===== config.mk =====
export PLATFORM = asap7
export DESIGN_NAME = stopwatch_ctrl_flat
export DESIGN_NICKNAME = d
export VERILOG_FILES = /design/src/rtl/clock_pkg.sv /design/src/rtl/stopwatch_ctrl_if.sv /design/src/rtl/edge_detect.sv /design/src/rtl/stopwatch_ctrl.sv /design/src/flat_wrapper.sv
export SDC_FILE = /design/constraint.sdc
export NUM_CORES = 1
export LEC_CHECK = 0
export ABC_CLOCK_PERIOD_IN_PS = 230
export BUFFER_PORTS_ARGS = -buffer_cell BUFx4_ASAP7_75t_R
export CORE_MARGIN = 2
export CORE_UTILIZATION = 58
export CORNER = BC
export CTS_CLUSTER_DIAMETER = 5
export DETAILED_ROUTE_END_ITERATION = 8
export PLACE_DENSITY = 0.79
export SYNTH_ARGS = -nofsm -noshare
export SYNTH_HDL_FRONTEND = slang
export SYNTH_SLANG_ARGS = --single-unit

===== constraint.sdc =====
# times in ps, capacitances in fF
create_clock -name clk -period 230 [get_ports clk]
set_input_delay 11.5 -clock clk [delete_from_list [all_inputs] [get_ports clk]]
set_output_delay 11.5 -clock clk [all_outputs]
set_load 3 [all_outputs]

===== src/rtl/clock_pkg.sv =====
// Shared types and mode codes for the multi-mode clock.
package clock_pkg;

  // Stopwatch control states. The encoding is visible on run_state.
  typedef enum logic [1:0] {
    IDLE     = 2'd0,
    RUN      = 2'd1,
    LAP_HOLD = 2'd2,
    PAUSE    = 2'd3
  } sw_state_t;

  // Mode-selector codes for cur_state.
  localparam logic [3:0] MODE_CLOCK     = 4'd0;
  localparam logic [3:0] MODE_ALARM     = 4'd1;
  localparam logic [3:0] MODE_STOPWATCH = 4'd2;
  localparam logic [3:0] MODE_SET       = 4'd3;

  // One time-of-day triple, 24 bits.
  typedef struct packed {
    logic [7:0] hour;
    logic [7:0] minute;
    logic [7:0] second;
  } time_t;

endpackage


===== src/rtl/stopwatch_ctrl_if.sv =====
// Signal bundle between the mode selector / stop_watch counter and the control block.
interface stopwatch_ctrl_if #(
  parameter int LAPS = 4
) ();
  localparam int CW = $clog2(LAPS) + 1;

  logic [3:0]    cur_state;
  logic          btn_ss;
  logic          btn_lap;
  logic          btn_clr;
  logic [7:0]    live_second;
  logic [7:0]    live_minute;
  logic [7:0]    live_hour;
  logic          sw_start;
  logic          sw_clear;
  logic [7:0]    disp_second;
  logic [7:0]    disp_minute;
  logic [7:0]    disp_hour;
  logic [CW-1:0] lap_count;
  logic          lap_full;
  logic [1:0]    run_state;

  // Driving side: buttons, mode and the live counter.
  modport master (
    output cur_state, btn_ss, btn_lap, btn_clr,
    output live_second, live_minute, live_hour,
    input  sw_start, sw_clear, disp_second, disp_minute, disp_hour,
    input  lap_count, lap_full, run_state
  );

  // Control block side.
  modport slave (
    input  cur_state, btn_ss, btn_lap, btn_clr,
    input  live_second, live_minute, live_hour,
    output sw_start, sw_clear, disp_second, disp_minute, disp_hour,
    output lap_count, lap_full, run_state
  );
endinterface


===== src/rtl/edge_detect.sv =====
// Registered rising-edge detector: a level sampled high at edge n after being
// low at edge n-1 produces a one-cycle pulse visible from edge n onward.
module edge_detect (
  input  logic clk,
  input  logic rst,
  input  logic level,
  output logic rise
);
  logic prev;

  // History register and registered pulse; both clear on reset so a level
  // held through reset still yields one edge afterwards.
  always_ff @(posedge clk) begin
    if (rst) begin
      prev <= 1'b0;
      rise <= 1'b0;
    end else begin
      prev <= level;
      rise <= level & ~prev;
    end
  end
endmodule


===== src/rtl/stopwatch_ctrl.sv =====
// Stopwatch control: button edges -> run/clear commands, lap buffer and
// display source selection (live, held lap, recalled lap).
module stopwatch_ctrl
  import clock_pkg::*;
#(
  parameter logic [3:0] MODE_SW = MODE_STOPWATCH,
  parameter int         LAPS    = 4
) (
  input  logic            clk,
  input  logic            rst,
  stopwatch_ctrl_if.slave bus
);
  localparam int PW = $clog2(LAPS);
  localparam int CW = PW + 1;

  logic rise_ss, rise_lap, rise_clr;

  edge_detect u_ed_ss  (.clk(clk), .rst(rst), .level(bus.btn_ss),  .rise(rise_ss));
  edge_detect u_ed_lap (.clk(clk), .rst(rst), .level(bus.btn_lap), .rise(rise_lap));
  edge_detect u_ed_clr (.clk(clk), .rst(rst), .level(bus.btn_clr), .rise(rise_clr));

  // Mode gating and clr > ss > lap priority; a lower edge is dropped even
  // when the winning edge has no effect in the current state.
  logic in_mode, act_clr, act_ss, act_lap;
  assign in_mode = (bus.cur_state == MODE_SW);
  assign act_clr = in_mode & rise_clr;
  assign act_ss  = in_mode & rise_ss  & ~rise_clr;
  assign act_lap = in_mode & rise_lap & ~rise_ss & ~rise_clr;

  sw_state_t     state_q, state_d;
  time_t         lap_mem [LAPS];
  time_t         live, hold_q, disp_q, disp_d;
  logic [PW-1:0] wr_ptr, rd_ptr, rd_next;
  logic [CW-1:0] lap_cnt;
  logic          full, recall_q, clr_q, start;
  logic          do_write, do_recall, do_clear, enter_pause, leave_pause;

  assign live = {bus.live_hour, bus.live_minute, bus.live_second};
  assign full = (lap_cnt == CW'(LAPS));

  assign do_write    = (state_q == RUN)   && act_lap && !full;
  assign do_recall   = (state_q == PAUSE) && act_lap && (lap_cnt != '0);
  assign do_clear    = (state_q == PAUSE) && act_clr;
  assign enter_pause = (state_d == PAUSE) && (state_q != PAUSE);
  assign leave_pause = (state_q == PAUSE) && act_ss;

  // Recall pointer walks modulo the number of stored laps.
  assign rd_next = ((CW'(rd_ptr) + CW'(1)) == lap_cnt) ? '0 : rd_ptr + PW'(1);

  // State register.
  always_ff @(posedge clk) begin
    if (rst) state_q <= IDLE;
    else     state_q <= state_d;
  end

  // Next-state logic.
  always_comb begin
    state_d = state_q;
    unique case (state_q)
      IDLE:     if (act_ss) state_d = RUN;
      RUN:      if (act_ss) state_d = PAUSE;
                else if (act_lap && !full) state_d = LAP_HOLD;
      LAP_HOLD: if (act_ss) state_d = PAUSE;
                else if (act_lap) state_d = RUN;
      PAUSE:    if (act_clr) state_d = IDLE;
                else if (act_ss) state_d = RUN;
      default:  state_d = IDLE;
    endcase
  end

  // Outputs: run enable from state, and the next display source. A held lap
  // or an active recall keeps its value; everything else shows live time.
  always_comb begin
    start  = (state_q == RUN) || (state_q == LAP_HOLD);
    disp_d = live;
    if (do_recall)
      disp_d = lap_mem[rd_ptr];
    else if (state_q == LAP_HOLD && state_d == LAP_HOLD)
      disp_d = hold_q;
    else if (state_q == PAUSE && state_d == PAUSE && recall_q)
      disp_d = disp_q;
  end

  // Lap buffer, pointers, count and recall flag.
  always_ff @(posedge clk) begin
    if (rst) begin
      for (int i = 0; i < LAPS; i++) lap_mem[i] <= '0;
      hold_q   <= '0;
      wr_ptr   <= '0;
      rd_ptr   <= '0;
      lap_cnt  <= '0;
      recall_q <= 1'b0;
    end else begin
      if (do_write) begin
        lap_mem[wr_ptr] <= live;
        hold_q          <= live;
        wr_ptr          <= wr_ptr + PW'(1);
        lap_cnt         <= lap_cnt + CW'(1);
      end
      if (do_clear) begin
        wr_ptr   <= '0;
        rd_ptr   <= '0;
        lap_cnt  <= '0;
        recall_q <= 1'b0;
      end else if (enter_pause) begin
        rd_ptr <= '0;
      end else if (do_recall) begin
        rd_ptr   <= rd_next;
        recall_q <= 1'b1;
      end else if (leave_pause) begin
        recall_q <= 1'b0;
      end
    end
  end

  // Registered display mux and one-cycle clear pulse.
  always_ff @(posedge clk) begin
    if (rst) begin
      disp_q <= '0;
      clr_q  <= 1'b0;
    end else begin
      disp_q <= disp_d;
      clr_q  <= do_clear;
    end
  end

  // stop_watch is held cleared for the whole of reset.
  assign bus.sw_clear    = rst | clr_q;
  assign bus.sw_start    = start;
  assign bus.disp_hour   = disp_q.hour;
  assign bus.disp_minute = disp_q.minute;
  assign bus.disp_second = disp_q.second;
  assign bus.lap_count   = lap_cnt;
  assign bus.lap_full    = full;
  assign bus.run_state   = state_q;
endmodule

===== src/flat_wrapper.sv =====
// flat-port wrapper written by rule: the top's interface ports become plain ports
module stopwatch_ctrl_flat import clock_pkg::*;
#(
  parameter logic [3:0] MODE_SW = MODE_STOPWATCH,
  parameter int         LAPS    = 4
)
  (clk, rst, bus_cur_state, bus_btn_ss, bus_btn_lap, bus_btn_clr, bus_live_second, bus_live_minute, bus_live_hour, bus_sw_start, bus_sw_clear, bus_disp_second, bus_disp_minute, bus_disp_hour, bus_lap_count, bus_lap_full, bus_run_state);
  stopwatch_ctrl_if #(.LAPS(LAPS)) bus_i ();
  input  logic clk;
  input  logic rst;
  input wire logic [$bits(bus_i.cur_state)-1:0] bus_cur_state;
  input wire logic [$bits(bus_i.btn_ss)-1:0] bus_btn_ss;
  input wire logic [$bits(bus_i.btn_lap)-1:0] bus_btn_lap;
  input wire logic [$bits(bus_i.btn_clr)-1:0] bus_btn_clr;
  input wire logic [$bits(bus_i.live_second)-1:0] bus_live_second;
  input wire logic [$bits(bus_i.live_minute)-1:0] bus_live_minute;
  input wire logic [$bits(bus_i.live_hour)-1:0] bus_live_hour;
  output wire logic [$bits(bus_i.sw_start)-1:0] bus_sw_start;
  output wire logic [$bits(bus_i.sw_clear)-1:0] bus_sw_clear;
  output wire logic [$bits(bus_i.disp_second)-1:0] bus_disp_second;
  output wire logic [$bits(bus_i.disp_minute)-1:0] bus_disp_minute;
  output wire logic [$bits(bus_i.disp_hour)-1:0] bus_disp_hour;
  output wire logic [$bits(bus_i.lap_count)-1:0] bus_lap_count;
  output wire logic [$bits(bus_i.lap_full)-1:0] bus_lap_full;
  output wire logic [$bits(bus_i.run_state)-1:0] bus_run_state;
  assign bus_i.cur_state = bus_cur_state;
  assign bus_i.btn_ss = bus_btn_ss;
  assign bus_i.btn_lap = bus_btn_lap;
  assign bus_i.btn_clr = bus_btn_clr;
  assign bus_i.live_second = bus_live_second;
  assign bus_i.live_minute = bus_live_minute;
  assign bus_i.live_hour = bus_live_hour;
  assign bus_sw_start = bus_i.sw_start;
  assign bus_sw_clear = bus_i.sw_clear;
  assign bus_disp_second = bus_i.disp_second;
  assign bus_disp_minute = bus_i.disp_minute;
  assign bus_disp_hour = bus_i.disp_hour;
  assign bus_lap_count = bus_i.lap_count;
  assign bus_lap_full = bus_i.lap_full;
  assign bus_run_state = bus_i.run_state;
  stopwatch_ctrl #(.MODE_SW(MODE_SW), .LAPS(LAPS)) u_core (.clk(clk), .rst(rst), .bus(bus_i));
endmodule

Word-level counts from Yosys, hierarchy flattened
Memories as Yosys holds them, arrays and structs flattened. A register that Yosys moved wholly into a read port is not among the register bits.
Index checks and enable logic that the tools add are counted.

word-level totals
  bits in registers = 65
  memory bits (writable) = 96
  input bits = 33
  output and inout port bits = 32
  logic and storage cells = 92
  memories = 1

cells by class
  add/subtract/negate cells = 4
  equality and inequality tests = 10
  muxes and demuxes = 23
  bitwise gates (word level) = 16
  reductions and logical operators = 20

memory list
  name            words  width  read ports  clocked after Yosys merged registers in  write ports  RTL line              RTL
  u_core.lap_mem  4      24     1           1                                        4            stopwatch_ctrl.sv:31  time_t lap_mem [LAPS];

operators with widths
  cell                   count
  $mux W24               4
  $reduce_or A24 Y1      1
  $mux W2                10
  $logic_and A1 B1 Y1    11
  $and A1 B1 Y1          9
  $eq A2 B2 Y1 const B   4
  $mux W1                8
  $pmux W2 S4            1
  $not A1 Y1             6
  $add A2 B1 Y2 const B  2
  $eq A4 B2 Y1 const B   1
  $add A2 B1 Y3 const B  1
  $add A3 B1 Y3 const B  1
  $eq A3 B3 Y1           1
  $eq A3 B3 Y1 const B   1
  $ne A3 B1 Y1 const B   1
  $reduce_bool A3 Y1     1
  $reduce_or A3 Y1       1
  $eq A2 B1 Y1 const B   1
  $logic_not A2 Y1       1
  $ne A2 B2 Y1 const B   1
  $reduce_and A2 Y1      1
  $reduce_bool A2 Y1     1
  $reduce_or A2 Y1       1
  other kinds (3)        3

Logic depth before layout (Yosys ltp)
  depth after elaboration = 14
  depth in mapped cells = 8
  depth with buffers taken out = 5

Hierarchy
Synthesis repeated with hierarchy kept, for this count alone.

second synthesis, totals
  cells, all modules = 874
  area, all modules = 110.823 sq um

modules (own cells, without submodules)
  module          times used  cells an instance  area an instance (sq um)  seq. area each (sq um)
  stopwatch_ctrl  1           856                108.198                   45.781
  edge_detect     3           6                  0.875                     0.583

Worst setup path before layout
No wires, ideal clock.

  path type = register to register
  start point = register u_core.state_q[0] (netlist: u_core.bus.run_state[0])
  end point = memory u_core.lap_mem[1][10] (netlist bit)
  arrival = 216.4 ps
  path slack = 6.5 ps
  cell stages (with the launch flop) = 8
  period minus slack after synthesis = 223.5 ps
  path through = DFFHQNx1 INVx1 NAND2x1 OR5x1 BUFx2 BUFx3 BUFx2 OA21x2

RTL lines
  item                    RTL line              RTL
  start, declared         stopwatch_ctrl.sv:30  sw_state_t state_q, state_d;
  start signal, assigned  stopwatch_ctrl.sv:53  else state_q <= state_d;
  end, declared           stopwatch_ctrl.sv:31

==> flow_metrics.env <==
export IMPL_cellInternalPower_mw=1.95
export IMPL_p_clk_frac=0.472
export IMPL_nFillCells=970
export IMPL_rrSetupSlack_ps=2
export IMPL_drv_slew=0
export IMPL_routed_wl_um=2570
export IMPL_die_h_um=18.2
export IMPL_h_tree_depth=4
export IMPL_min_period_ps=228
export IMPL_worstPathArrival_ps=280
export IMPL_clockBufferDepth=2
export IMPL_grt_pass1_vias=7824
export IMPL_r2r_start="u_core.u_ed_clr.rise$_SDFF_PP0_"
export IMPL_top_usage_layer="M2"
export IMPL_dr_wl_m4_um=298
export IMPL_initial_core_util=0.593
export IMPL_switching_power_mw=0.531
export IMPL_avgViaCountPerCell=7.73
export IMPL_drt_m2_wl_um=1000
export IMPL_slew_headroom=0.621
export IMPL_hold_worst_slack_ps=2.07
export IMPL_m3_usage=0.175
export IMPL_route_m3_wl_um=1210
export IMPL_cts_buffers=17
export IMPL_hold_violations=0
export IMPL_yosys_register_bits=163
export IMPL_yosysSeqAreaShare=0.404
export IMPL_end_kind="flip-flop"
export IMPL_hp_start="bus_live_second[7]"
export IMPL_p_seq_frac=0.438
export IMPL_root_buffer="BUFx4"
export IMPL_clock_sinks=163
export IMPL_synth_main_ff_cell="DFFHQNx1"
export IMPL_ioPinCount=65
export IMPL_clock_skew_ps=3.97
export IMPL_cp_data_required_time_ps=282
export IMPL_tightest_slew_ps=121
export IMPL_overflow=0
export IMPL_syn_to_final_growth_pct=17.8
export IMPL_portBuffers=64
export IMPL_fin_cells=1161
export IMPL_detail_route_antenna_nets=0
export IMPL_p_per_area_nw_per_um2=17900
export IMPL_worstReg2RegEnd="u_core.lap_mem[3][11]$_DFFE_PP_"
export IMPL_clkTransAtPathRegs_ps=13
export IMPL_rows=52
export IMPL_worstPathMaxFanout=27
export IMPL_synth_distinct_cells=26
export IMPL_clk_latency_ps=62
export IMPL_outcome="finished clean"
export IMPL_dieArea_sq_um=333
export IMPL_wire_per_inst_um=2.21
export IMPL_gr_usage_m4=0.0236
export IMPL_dieWidth_um=18.2
export IMPL_min_to="u_core.lap_mem[1][7]$_SDFFCE_PN0P_"
export IMPL_worstSetupPathType="reg2reg"
export IMPL_swShare=0.214
export IMPL_async_reset_ff_frac=0
export IMPL_gp_routability_congestion=0.549
export IMPL_drc=0
export IMPL_critPathLaunchType="flip-flop"
export IMPL_finalSetupTns_ps=0
export IMPL_place_hpwl_um=1620
export IMPL_total_power_mw=2.48
export IMPL_yosysWarnings=1
export IMPL_drt_iter0_markers=261
export IMPL_cap_viol_max_count=0
export IMPL_grt_max_degree=53
export IMPL_holdPathStages=4
export IMPL_avgSynthCellArea_sq_um=0.128
export IMPL_dr_pass1_iters=4
export IMPL_tritoncts="built"
export IMPL_syn_nets=951
export IMPL_fmax_mhz=4380
export IMPL_grt_pass1_wl_um=4030
export IMPL_drive_gt1_frac=0.431
export IMPL_finalCritPeriodShare=0.992
export IMPL_p_leak_nw=95.2
export IMPL_gr_usage_m2=0.221
export IMPL_ir_drop_mv=6.37
export IMPL_coreArea_sq_um=199
export IMPL_antennaDiodeCount=0
export IMPL_final_setup_viol_count=0
export IMPL_rsz0062_at_grt="no"
export IMPL_r2r_cells=6
export IMPL_min_path_type="in2reg"
export IMPL_gr_usage_all_layers=0.0907
export IMPL_numPlacedInstances=1044
export IMPL_syn_area_sq_um=118
export IMPL_synthCells=918
export IMPL_nets=1079
export IMPL_vias=8979
export IMPL_pwr_share_comb=0.090
==> cell usage after synthesis, drive strengths merged, types with 6 or more instances <==
master	number	share of area
OR4	26	0.023
AND3	28	0.021
AO221	21	0.026
OA21	99	0.086
BUF	86	0.057
AND4	25	0.022
NAND2	129	0.096
INV	111	0.041
AND2	13	0.0097
OAI21	75	0.074
DFFHQN	163	0.40
OA211	106	0.11
OR5	6	0.0059
==> per-layer routing <==
metal  up-vias  share of wire
M1        3453              -
M2        4851           0.39
M3         609           0.47
M4          64           0.12
M5           2          0.023
M6           0         0.0012
M7           -              0
==> through the flow <==
stage	area (sq um)	worst slack, ps	util
after floorplan	118	6.50	-
after global placement	126	-1.93	0.633
after detailed placement	126	-4.58	0.633
after CTS	138	2.10	0.694
after global routing	139	1.17	0.698
final	139	1.84	0.698
==> power by group through the flow <==
| stage | combinational, mW | sequential [mW] | clock (mW) |
|---|---|---|---|
| finish | 0.224 | 1.09 | 1.17 |
| global route | 0.234 | 1.09 | 1.20 |
| CTS | 0.220 | 1.09 | 1.18 |
| detailed placement | 0.190 | 1.12 | 0 |
| global placement | 0.189 | 1.12 | 0 |
| floorplan | 0.127 | 1.12 | 0 |
==> layout by cell type, fill, tap and decap left out, types with 4 or more instances in the layout <==
master    count
AO221x1      21
AND4x1       25
BUFx2        85
DFFHQNx1    161
BUFx4        65
NOR2x1        5
BUFx10       16
OR4x1        26
OR5x2         4
AND3x1       28
OAI21x1      75
AND2x2       12
BUFx3        30
BUFx12        5
BUFx6f       15
AOI21x1       4
XNOR2x2       4
OA21x2       99
BUFx24        4
NAND2x1     128
INVx1       111
OA211x2     106
==> worst max-delay path by stage <==
stage | startpoint | end | slack [ps] | cells after the start
final | u_core.u_ed_clr.rise$_SDFF_PP0_ | u_core.lap_mem[3][11]$_DFFE_PP_ | 2 | 6
after global placement | u_core.u_ed_clr.rise$_SDFF_PP0_ | u_core.bus.lap_count[2]$_SDFFE_PP0P_ | -2 | 6
after global routing | u_core.u_ed_clr.rise$_SDFF_PP0_ | u_core.lap_mem[1][21]$_SDFFCE_PN0P_ | 1 | 6
after CTS | u_core.u_ed_clr.rise$_SDFF_PP0_ | u_core.lap_mem[3][8]$_DFFE_PP_ | 2 | 6
after floorplan | u_core.bus.run_state[0]$_SDFF_PP0_ | u_core.lap_mem[1][10]$_SDFFCE_PN0P_ | 6 | 7
after detailed placement | u_core.u_ed_clr.rise$_SDFF_PP0_ | u_core.bus.lap_count[2]$_SDFFE_PP0P_ | -5 | 6
==> logic make-up after synthesis <==
logic type	Yosys count	share of synthesized area
compound gates	313	0.305
simple gates	241	0.188
buf+inv	197	0.0978
flops	163	0.404
xor+xnor	4	0.00545
==> critical path, cell delays in order (launching register included) <==
cell and delay (ps):
DFFHQNx1 47, NAND2x1 13, OR5x2 45, OR5x1 35
BUFx6f 20, NAND2x1 16, OA211x2 21
==> state kept, by name, summed over array words and instances (netlist names), 2 cells and up, named ones only <==
register and count:
u_core.bus.disp_hour 8, u_core.bus.disp_minute 8, u_core.bus.disp_second 8, u_core.bus.lap_count 3, u_core.bus.run_state 2, u_core.hold_q 24
u_core.lap_mem 96, u_core.rd_ptr 2, u_core.wr_ptr 2
==> final cells by class <==
| type | count | area (sq um) | area share |
|---|---|---|---|
| clock buffer | 28 | 6.15 | 0.0444 |
| clock inverter | 2 | 0.175 | 0.00126 |
| inverter | 111 | 4.86 | 0.0350 |
| multi-input combinational | 559 | 59.0 | 0.425 |
| sequential | 163 | 47.6 | 0.343 |
| tap | 104 | 3.03 | 0.0219 |
| timing repair buffer | 194 | 17.9 | 0.129 |
==> what timing repair did <==
action,CTS,global route
endpoints found under the setup margin,12,49
hold endpoints to repair,144,9
setup buffers,0,2
hold buffers,79,5
gates resized for setup,2,2
gates cloned,0,1
pin swaps,0,2
Note: power is estimated with default switching activity, not from simulation.
